<file path="config.mk">
export PLATFORM = asap7
export DESIGN_NAME = box_feeder
export DESIGN_NICKNAME = d
export VERILOG_FILES = /design/src/rtl/box_feeder.sv
export SDC_FILE = /design/constraint.sdc
export NUM_CORES = 1
export LEC_CHECK = 0
export BUFFER_PORTS_ARGS = -buffer_cell BUFx2_ASAP7_75t_R
export CAP_MARGIN = 10
export CORE_MARGIN = 1
export CORE_UTILIZATION = 35
export CORNER = BC
export CTS_CLUSTER_SIZE = 14
export DETAILED_ROUTE_END_ITERATION = 7
export HOLD_SLACK_MARGIN = 12.0
export SYNTH_ARGS = -nofsm -noshare
export SYNTH_HDL_FRONTEND = slang
export SYNTH_SLANG_ARGS = --single-unit
</file>
<file path="constraint.sdc">
# times in ps, capacitances in fF
create_clock -name clk -period 740 [get_ports clk]
set_input_delay 222 -clock clk [delete_from_list [all_inputs] [get_ports clk]]
set_output_delay 222 -clock clk [all_outputs]
set_load 1 [all_outputs]
</file>
<file path="src/rtl/box_feeder.sv">
// box_feeder: host-side transmitter for the nested-box solver input port.
// Box records (width, height) are queued from a valid/ready host port and
// replayed one at a time onto the solver's width/height/avail lines. Each
// accepted box is held long enough for the solver to latch it and sweep its
// comparison array. Records the solver would ignore (a zero dimension) or
// miss (identical to the box already presented) are dropped and counted.
// done rises once the last presented box has had time to settle.
//
// Ports:
//   clk        - rising-edge clock
//   rst        - asynchronous active-low reset
//   in_valid   - host record valid
//   in_ready   - queue can accept a record (not full)
//   in_width   - host box width
//   in_height  - host box height
//   clear      - synchronous flush: empties the queue and blanks the outputs
//   width      - box width presented to the solver
//   height     - box height presented to the solver
//   avail      - bit 0 = presentation valid, upper bits always 0
//   drop_count - saturating count of dropped records
//   done       - solver result has settled
module box_feeder #(
  parameter int DEPTH  = 16,
  parameter int GAP    = 100,
  parameter int SETTLE = 10000
) (
  input  logic        clk,
  input  logic        rst,
  input  logic        in_valid,
  output logic        in_ready,
  input  logic [31:0] in_width,
  input  logic [31:0] in_height,
  input  logic        clear,
  output logic [31:0] width,
  output logic [31:0] height,
  output logic [31:0] avail,
  output logic [15:0] drop_count,
  output logic        done
);
  localparam int AW   = $clog2(DEPTH);
  localparam int CMAX = (GAP > SETTLE) ? GAP : SETTLE;
  localparam int CW   = $clog2(CMAX + 1);
  localparam logic [CW-1:0] HOLD_LOAD   = CW'(GAP - 1);
  localparam logic [CW-1:0] SETTLE_LOAD = CW'(SETTLE - 1);

  typedef enum logic [1:0] {
    S_IDLE   = 2'd0,
    S_HOLD   = 2'd1,
    S_SETTLE = 2'd2,
    S_DONE   = 2'd3
  } state_t;

  state_t        r_state;
  state_t        w_next;

  logic [63:0]   r_mem [DEPTH];
  logic [AW:0]   r_wptr;
  logic [AW:0]   r_rptr;
  logic [CW-1:0] r_cnt;
  logic [31:0]   r_width;
  logic [31:0]   r_height;
  logic          r_avail;
  logic          r_done;
  logic [15:0]   r_drops;

  logic          w_empty;
  logic          w_full;
  logic          w_push;
  logic          w_pop;
  logic          w_bad;
  logic          w_accept;
  logic          w_drop;
  logic          w_load_settle;
  logic          w_dec;
  logic          w_set_done;
  logic          w_clr_done;
  logic [63:0]   w_head;

  function automatic logic [15:0] sat_inc(input logic [15:0] v);
    return (v == 16'hFFFF) ? v : v + 16'd1;
  endfunction

  // Pointers carry one extra wrap bit so equal indices can mean full or empty.
  assign w_empty = (r_wptr == r_rptr);
  assign w_full  = (r_wptr[AW] != r_rptr[AW]) &&
                   (r_wptr[AW-1:0] == r_rptr[AW-1:0]);
  // No bypass: a full queue refuses a push even in a cycle that pops.
  assign w_push  = in_valid && !w_full && !clear;
  assign w_head  = r_mem[r_rptr[AW-1:0]];

  // A zero dimension is ignored by the solver; a repeat of the presented box
  // would not be latched again, so both are discarded at pop time.
  assign w_bad    = (w_head[63:32] == 32'd0) || (w_head[31:0] == 32'd0) ||
                    (r_avail && (w_head == {r_width, r_height}));
  assign w_accept = w_pop && !w_bad;
  assign w_drop   = w_pop && w_bad;

  always_ff @(posedge clk) begin
    if (w_push) r_mem[r_wptr[AW-1:0]] <= {in_width, in_height};
  end

  always_ff @(posedge clk or negedge rst) begin
    if (!rst) r_state <= S_IDLE;
    else      r_state <= w_next;
  end

  always_comb begin
    w_next = r_state;
    case (r_state)
      S_IDLE: begin
        if (!w_empty) begin
          if (w_accept) w_next = S_HOLD;
        end else if (r_avail) begin
          w_next = S_SETTLE;
        end
      end
      S_HOLD: begin
        if (r_cnt == '0) w_next = w_empty ? S_SETTLE : S_IDLE;
      end
      S_SETTLE: begin
        // New work aborts the settle wait; the pop happens from IDLE.
        if (!w_empty)          w_next = S_IDLE;
        else if (r_cnt == '0)  w_next = S_DONE;
      end
      S_DONE: begin
        if (!w_empty) w_next = S_IDLE;
      end
      default: w_next = S_IDLE;
    endcase
    if (clear) w_next = S_IDLE;
  end

  always_comb begin
    w_pop         = 1'b0;
    w_load_settle = 1'b0;
    w_dec         = 1'b0;
    w_set_done    = 1'b0;
    w_clr_done    = 1'b0;
    if (!clear) begin
      case (r_state)
        S_IDLE: begin
          w_pop         = !w_empty;
          w_load_settle = w_empty && r_avail;
        end
        S_HOLD: begin
          w_dec         = (r_cnt != '0);
          w_load_settle = (r_cnt == '0) && w_empty;
        end
        S_SETTLE: begin
          w_dec      = w_empty && (r_cnt != '0);
          w_set_done = w_empty && (r_cnt == '0);
        end
        S_DONE: begin
          w_clr_done = !w_empty;
        end
        default: ;
      endcase
    end
  end

  always_ff @(posedge clk or negedge rst) begin
    if (!rst) begin
      r_wptr   <= '0;
      r_rptr   <= '0;
      r_cnt    <= '0;
      r_width  <= '0;
      r_height <= '0;
      r_avail  <= 1'b0;
      r_done   <= 1'b0;
      r_drops  <= '0;
    end else if (clear) begin
      // Flush wins over everything; the drop statistics survive.
      r_wptr   <= '0;
      r_rptr   <= '0;
      r_width  <= '0;
      r_height <= '0;
      r_avail  <= 1'b0;
      r_done   <= 1'b0;
    end else begin
      if (w_push) r_wptr <= r_wptr + (AW+1)'(1);
      if (w_pop)  r_rptr <= r_rptr + (AW+1)'(1);
      if (w_drop) r_drops <= sat_inc(r_drops);
      if (w_accept) begin
        r_width  <= w_head[63:32];
        r_height <= w_head[31:0];
        r_avail  <= 1'b1;
        r_cnt    <= HOLD_LOAD;
      end else if (w_load_settle) begin
        r_cnt <= SETTLE_LOAD;
      end else if (w_dec) begin
        r_cnt <= r_cnt - CW'(1);
      end
      if (w_set_done)      r_done <= 1'b1;
      else if (w_clr_done) r_done <= 1'b0;
    end
  end

  assign in_ready   = !w_full;
  assign width      = r_width;
  assign height     = r_height;
  assign avail      = {31'd0, r_avail};
  assign drop_count = r_drops;
  assign done       = r_done;

endmodule

</file>
# == Yosys cells after proc, flatten, opt, wreduce, memory -nomap -nowiden ==
# Memories as Yosys holds them, arrays and structs flattened.
# Cells that the tools add are included.
# classes
addsub,4
multipliers,0
n_div,0
order_cmp,0
eq_ne,13
n_shift,0
mux,38
bitwise_logic,2
reduce_logical,28
# op_table
op,count
$mux W32,4
$eq A64 B64 Y1,1
$logic_not A32 Y1,2
$mux W14,3
$mux W5,4
$mux W2,9
$add A16 B1 Y16 const B,1
$eq A16 B16 Y1 const B,1
$mux W1,15
$logic_not A14 Y1,1
$reduce_bool A14 Y1,1
$sub A14 B1 Y14 const B,1
$ne A4 B4 Y1 const B,3
$add A5 B1 Y5 const B,2
$logic_and A1 B1 Y1,9
$pmux W2 S4,1
$ne A3 B3 Y1 const B,2
$reduce_bool A2 Y1,3
$reduce_bool A3 Y1,2
$eq A5 B5 Y1,1
$reduce_and A5 Y1,1
$eq A2 B2 Y1 const B,2
$eq A4 B4 Y1,1
$logic_not A1 Y1,4
8 further kinds,11
# word_totals
ff_bits,108
latch_bits,0
ramBits,1024
mem_bits_ro,0
in_bits,68
output_inout_bits,114
word_cells,95
mem_count,1
# memory_table
memory,words,word_bits,read_ports,rd_ports_with_merged_regs,wr,line,rtl
r_mem,16,64,1,0,1,56,logic [63:0] r_mem [DEPTH];

# == Depth between registers and ports, before layout ==
# Gate-level depths: netlist of run 1.
# An unclocked memory read counts as a cell.
# depth
ltp_word,10
ltp_mapped,18
depth_no_buf,11

# == Worst setup path before layout of run 1 ==
# Ideal clock, no wire load.
# synth_path
path_kind,flip-flop to output port
startpoint,register r_rptr[0]
endpoint,output port in_ready
t_arrival_ps,195.1
required_ps,518.0
slack_ps,322.9
stages_incl_launch_ff,8
path_buffers,4
cell_sequence,DFFASRHQNx1 BUFx6f BUFx3 BUFx3 BUFx2 XNOR2x2 AND4x1 NAND2x1
# synth_between
elab_chain_cells,3
# synth_rtl
element,line,rtl
start: declaration,58,logic [AW:0] r_rptr;
start signal: assignment,181,if (w_pop) r_rptr <= r_rptr + (AW+1)'(1);
$eq A4 B4 Y1,86,(r_wptr[AW-1:0] == r_rptr[AW-1:0]);
$logic_and A1 B1 Y1,85,assign w_full = (r_wptr[AW] != r_rptr[AW]) &&
$logic_not A1 Y1,198,assign in_ready = !w_full;
end: declaration,30,"output logic in_ready,"
# No other way between the ends.

# == Final worst setup path of run 1 ==
# layout_path
startpoint,register r_rptr[0]
endpoint,register r_height[26] (netlist: height[26])
# layout_between
elab_chain_cells,7
word_cells_on_any_way,16
classes_between,eq/ne: 2; mux: 4; reduce/logical: 9; memory: 1
# layout_rtl
element,line,rtl
$mem_v2 Z16 W64,--,
$eq A64 B64 Y1 / $logic_not A32 Y1 (equally long branches),"94, 93",
$logic_and A1 B1 Y1 / $logic_or A1 B1 Y1 (equally long branches),"94, 93",
$logic_or A1 B1 Y1,93,assign w_bad = (w_head[63:32] == 32'd0) || (w_head[31:0] == 32'd0) ||
$logic_not A1 Y1,95,assign w_accept = w_pop && !w_bad;
$logic_and A1 B1 Y1,95,
$reduce_bool A2 Y1 (no source line),--,
end signal: assignment,185,r_height <= w_head[31:0];
end: declaration,61,logic [31:0] r_height;
# Parallel ways exist; a longest one is shown, timed or not. The select of a mux whose other input is x is not followed.
# A chain may end at the register's enable or synchronous reset.

==> impl_metrics.py, run 1 <==
metrics = {
    "logic_synthesis": {
        "synthArstFlopShare_pct": 9.54,
        "ys_seq_elements": 1132,
        "synth_comb_area_leader": "compound AO/OA/AOI/OAI gates",
        "synth_cell_types": 45,
        "synth-simple-area-share_pct": 23.3,
        "synth_area_leaders": "DFFHQNx1, AO21x1, NOR2x1",
        "synth_cells": 6003,
        "syn-mean-instance-area_sq_um": 0.130,
        "synth-adder-area-share_pct": 0,
        "synthXorXnorAreaFrac_pct": 0.831,
        "yosys_most_used_dff": "DFFHQNx1",
        "synth_compound_gate_area_share_pct": 25.9,
        "syn_area_sq_um": 781,
        "synth_top_cell_by_area": "DFFHQNx1",
        "yosysWarnings": 1,
        "ys_seq_area_share_pct": 43.5,
        "synth_top_area_share_pct": 38.2,
    },
    "sta": {
        "hold_viol_final": 0,
        "worst_slew_pin_slew_ps": 282,
        "grt_setup_unrepaired": "no",
        "setup_violations": 0,
        "fin_crit_ps": 677,
        "final.setup.tns_ps": 0,
        "finalCritPeriodShare_pct": 91.5,
        "setup_ws_ps": 63.1,
        "finClkSkew_ps": 12.8,
        "holdWs_ps": 42.6,
        "drv_slew": 0,
        "slew-limit-headroom_pct": 11.9,
        "fmax_mhz": 1480,
    },
    "cts": {
        "clock-root-buffer": "BUFx16f",
        "cts_setup_buffers": 0,
        "cts_tree": "built",
        "cts.htree.levels": 3,
        "post_cts_resized": 0,
        "clock_latency_ps": 87,
        "cts-hold-fix-buffers": 0,
        "clock_path_buffers": 3,
        "cts_buffers": 90,
        "clk_pin_slew_ps": 13,
        "numClockSinks": 1132,
    },
    "die": {
        "core_area_sq_um": 2220,
        "die_h_um": 49.2,
        "die_x_um": 49.2,
        "start_util_pct": 35.2,
        "io_pins": 182,
        "row_count": 174,
        "die-area_sq_um": 2420,
    },
    "pwr": {
        "switchingPower_mw": 2.53,
        "ir_drop_v": 0.00396,
        "pwr-share-clk_pct": 31.3,
        "comb_power_share_pct": 31.2,
        "intPower_mw": 5.74,
        "p_leak_nw": 536,
        "power_density_nw_per_um2": 10000,
        "sw_frac_of_total_pct": 30.6,
        "pwr-share-seq_pct": 37.5,
    },
    "setup_path": {
        "end_kind": "register",
        "path_max_fanout": 94,
        "cp.required_ps": 804,
        "critPathKind": "register to register",
        "crit_arrival_ps": 741,
        "crit_path_start_kind": "register",
    },
    "finish": {
        "layout.area.seq_sq_um": 340,
        "multi_input_area_sq_um": 393,
        "final_layout_size_suffix_gt1_share_pct": 19.0,
        "nFillCells": 10000,
        "syn2layout_area_growth_pct": 5.84,
        "antennaDiodeCount": 0,
        "nets": 6008,
        "fin_area_sq_um": 826,
        "final_cell_mix": "AO21x1, NOR2x1, DFFHQNx1, AND2x2, NAND2x1",
        "post-route-util_pct": 37.3,
        "final_common_cell": "AO21x1",
    },
    "detailed_routing": {
        "vias_per_cell": 8.48,
        "dr.pass1.iters": 6,
        "drc_errors": 0,
        "vias": 54400,
        "drtIter0Drc": 1245,
        "wl_per_cell_um": 3.29,
        "ant_nets": 0,
        "wirelength_um": 21100,
    },
    "global_routing": {
        "grt_max_degree": 106,
        "grt.total_usage_pct": 10.1,
        "grt-ovfl-total": 0,
        "grt_pass1_vias": 46200,
        "grt_pass1_wl_um": 30000,
    },
    "worst_hold_path": {
        "hp-class": "register to register",
    },
    "placement": {
        "placed_area_sq_um": 784,
        "place.gp.congestion": 0.581,
        "io_buffers": 150,
        "post-dp-hpwl_um": 13500,
        "pre_cts_ws_ps": 99.8,
    },
    "job": {
        "maxCapViolCount": 0,
    },
    "run_status": {
        "status": "finished, final reports clean",
    },
}
==> path summary, 6_finish.rpt <==
path / from / end / slack [ps] / cells past startpoint
setup / recovery: r_rptr[0] / height[26] / 63 / 15
setup reg to reg: r_rptr[0] / height[26] / 63 / 15
hold / removal: drop_count[15] / drop_count[15] / 43 / 1
max in group asynchronous: rst / height[16] / 472 / 2
min in group asynchronous: rst / drop_count[13] / 148 / 1
hold reg to reg: drop_count[15] / drop_count[15] / 43 / 1
==> flip-flops by register name (all words and copies together) (netlist names) <==
signal,flops
r_mem,1024
height,32
width,32
drop_count,16
r_cnt,14
r_rptr,5
r_wptr,5
r_state,2
done,1
r_avail,1
==> kinds of logic after synthesis <==
logic type,Yosys count
simple gates,2031
flops,1132
compound gates,2041
xor+xnor,40
buf+inv,757
other cells,2
==> stage by stage <==
| stage | power [mW] | cells |
|---|---|---|
| floorplan | 5.26 | 6140 |
| global placement | 5.72 | 6284 |
| detailed placement | 5.73 | 6284 |
| CTS | 8.27 | 6408 |
| global route | 8.47 | 6408 |
| finish | 8.27 | 6408 |
==> Yosys cell counts (all sizes together), types with 61 or more instances <==
cell type / instances
AND2: 408
AND3: 85
AO21: 1492
AO22: 61
AOI22: 107
BUF: 552
DFFASRHQN: 108
DFFHQN: 1024
INV: 205
NAND2: 207
NOR2: 1066
OA21: 86
OA211: 129
OR3: 66
OR4: 64
==> critical path, stage by stage (launching register included) <==
cell and delay [ps]:
DFFASRHQNx1 82, INVx6 40, BUFx3 48, BUFx6f 23, BUFx3 30, AO21x1 17, AO22x1 22, OA211x2 23
AO21x1 17, OR3x1 26, OR5x1 34, OR5x1 44, OA222x2 46, NAND2x2 64, BUFx3 37, OA21x2 23
==> routing by layer <==
metal / global-route usage (%) / wire length (um) / part of all wire (%)
M6: 0 / 4 / 0.019
M5: 1.80 / 513 / 2.4
M7: 0 / 3 / 0.014
M3: 19.9 / 9880 / 47
M2: 24.4 / 8360 / 40
M4: 3.18 / 2330 / 11
==> final cells by class <==
| class | count | share of cell area, % |
|---|---|---|
| flip-flops and latches | 1132 | 41.1 |
| multi-input cells | 4112 | 47.5 |
| inverters | 205 | 1.10 |
| repair buffers | 260 | 2.83 |
| clock buffers | 120 | 5.03 |
| well taps | 436 | 1.54 |
| tie cells | 139 | 0.736 |
| clock inverters | 4 | 0.148 |
==> power groups by stage <==
stage	Clock (mW)	Sequential [mW]	Combinational, mW
4_1_cts	2.60	3.10	2.57
2_1_floorplan	0	3.12	2.14
5_1_grt	2.67	3.12	2.68
3_5_place_dp	0	3.17	2.56
6_report	2.59	3.10	2.58
3_3_place_gp	0	3.17	2.55
Power figures use the tool's default switching activity.
==> inputs of run 2 (changes only) <==
--- a/config.mk
+++ b/config.mk
@@ -7,12 +7,15 @@
 export LEC_CHECK = 0
 export BUFFER_PORTS_ARGS = -buffer_cell BUFx2_ASAP7_75t_R
 export CAP_MARGIN = 10
+export CELL_PAD_IN_SITES_DETAIL_PLACEMENT = 0
+export CELL_PAD_IN_SITES_GLOBAL_PLACEMENT = 1
 export CORE_MARGIN = 1
 export CORE_UTILIZATION = 35
 export CORNER = BC
 export CTS_CLUSTER_SIZE = 14
 export DETAILED_ROUTE_END_ITERATION = 7
 export HOLD_SLACK_MARGIN = 12.0
+export PLACE_DENSITY_LB_ADDON = 0.1
 export SYNTH_ARGS = -nofsm -noshare
 export SYNTH_HDL_FRONTEND = slang
 export SYNTH_SLANG_ARGS = --single-unit
==> impl_metrics.py, run 2 (synthesis results as in run 1) <==
metrics = {
    "finish": {
        "largest_reg_flops": 1024,
        "multi_input_area_sq_um": 393,
        "final_cell_mix": "AO21x1, NOR2x1, DFFHQNx1, AND2x2, NAND2x1",
        "final_common_cell": "AO21x1",
        "layout.area.seq_sq_um": 340,
        "antennaDiodeCount": 0,
        "fin_area_sq_um": 824,
        "syn2layout_area_growth_pct": 5.57,
        "final_cells": 6398,
        "nFillCells": 10500,
        "nets": 6002,
        "final_layout_size_suffix_gt1_share_pct": 18.9,
    },
    "setup_path": {
        "crit_chain": "BUFx6f, OA211x2, OA33x2, AND2x2, AO221x1, OR5x1, OR5x1, OR4x1, OA222x2, NAND2x2, BUFx6f, OA21x2",
        "cpMaxStageDelayCell": "DFFASRHQNx1",
        "crit_arrival_ps": 765,
        "end_kind": "register",
        "critPathKind": "register to register",
        "cp.required_ps": 801,
        "r2r_setup_slack_ps": 36,
        "path_max_fanout": 103,
        "critPathTopFamily": "simple AND/OR/NAND/NOR gates",
        "crit_path_start_kind": "register",
        "cpPeakStageDelay_ps": 90,
        "worst-path-buf-inv": 2,
    },
    "global_routing": {
        "grt-ovfl-total": 0,
        "grt_pass1_wl_um": 32000,
        "grt_pass1_vias": 45700,
        "grt_max_degree": 104,
        "grt.total_usage_pct": 11.1,
    },
    "sta": {
        "grt_setup_unrepaired": "no",
        "drv_slew": 72,
        "slew-limit-headroom_pct": -12.8,
        "finalCritPeriodShare_pct": 95.1,
        "final.setup.tns_ps": 0,
        "hold_viol_final": 0,
        "setup_violations": 0,
        "fmax_mhz": 1420,
        "fin_crit_ps": 704,
        "finClkSkew_ps": 10.9,
        "worst_slew_pin_slew_ps": 361,
    },
    "pwr": {
        "pwr-share-clk_pct": 31.1,
        "switchingPower_mw": 2.55,
        "power_density_nw_per_um2": 10000,
        "ir_drop_v": 0.00384,
        "comb_power_share_pct": 31.4,
        "pwr-share-seq_pct": 37.5,
        "sw_frac_of_total_pct": 30.8,
        "p_leak_nw": 534,
        "intPower_mw": 5.73,
    },
    "detailed_routing": {
        "vias": 54100,
        "dr.pass1.iters": 4,
        "drc_errors": 0,
        "drtIter0Drc": 1125,
        "wl_per_cell_um": 3.63,
        "wirelength_um": 23200,
        "route.m3.wl_um": 10900,
        "ant_nets": 0,
        "vias_per_cell": 8.45,
        "wl_m2_um": 10300,
        "m4WireLength_um": 1570,
    },
    "cts": {
        "clock_latency_ps": 82,
        "clk_pin_slew_ps": 12,
        "cts.htree.levels": 3,
        "cts-hold-fix-buffers": 0,
        "cts_tree": "built",
        "clock-root-buffer": "BUFx16f",
        "clock_path_buffers": 3,
        "cts_buffers": 90,
        "numClockSinks": 1132,
        "post_cts_resized": 0,
        "cts_setup_buffers": 0,
    },
    "run_status": {
        "violations": "max-slew violations",
        "status": "complete, but fails checks",
    },
    "placement": {
        "place.gp.congestion": 0.564,
        "place_inst": 6278,
        "io_buffers": 150,
        "placed_area_sq_um": 782,
        "post-dp-hpwl_um": 14300,
    },
    "die": {
        "die-area_sq_um": 2420,
        "die_x_um": 49.2,
        "start_util_pct": 35.2,
        "io_pins": 182,
        "row_count": 174,
        "die_h_um": 49.2,
        "core_area_sq_um": 2220,
    },
    "worst_hold_path": {
        "hp-class": "register to register",
    },
    "job": {
        "maxCapViolCount": 0,
    },
}
==> run 2: path summary, 6_finish.rpt <==
check,start,endpoint,depth (start not counted)
worst max-delay path,r_rptr[0],height[20],12
worst min-delay path,drop_count[15],drop_count[15],1
worst max register to register,r_rptr[0],height[20],12
worst min register to register,drop_count[15],drop_count[15],1
max in group asynchronous,rst,width[20],2
min in group asynchronous,rst,r_cnt[5],1
==> run 2: power by group through the flow <==
stage | logic (mW) | clock network (mW) | registers, mW
after detailed placement | 2.59 | 0 | 3.17
final | 2.60 | 2.57 | 3.11
after floorplan | 2.14 | 0 | 3.12
after global routing | 2.71 | 2.68 | 3.12
after CTS | 2.60 | 2.61 | 3.11
after global placement | 2.59 | 0 | 3.17
==> run 2: final cells by class <==
type / count / share of cell area [%]
clock buffers: 118 / 5.03
clock inverters: 2 / 0.0354
inverters: 205 / 1.11
multi-input cells: 4112 / 47.6
flip-flops and latches: 1132 / 41.2
well taps: 436 / 1.54
tie cells: 139 / 0.738
repair buffers: 254 / 2.71
==> run 2: layer usage <==
metal | share of wire, % | vias up | GRT usage, %
M2 | 45 | 31400 | 27.7
M1 | - | 20000 | -
M6 | 0 | 0 | 0
M4 | 6.8 | 292 | 2.55
M7 | 0 | - | 0
M3 | 47 | 2332 | 22.0
M5 | 1.8 | 2 | 1.63
==> run 2: metrics by stage <==
step	setup WS, ps	hold slack [ps]	utilization [%]	power, mW
global route	32.3	43.2	37.2	8.51
global placement	87.8	41.2	35.3	5.77
finish	36.0	41.7	37.2	8.28
CTS	67.1	41.9	37.2	8.31
detailed placement	79.0	41.3	35.3	5.77
floorplan	323	39.6	-	5.26
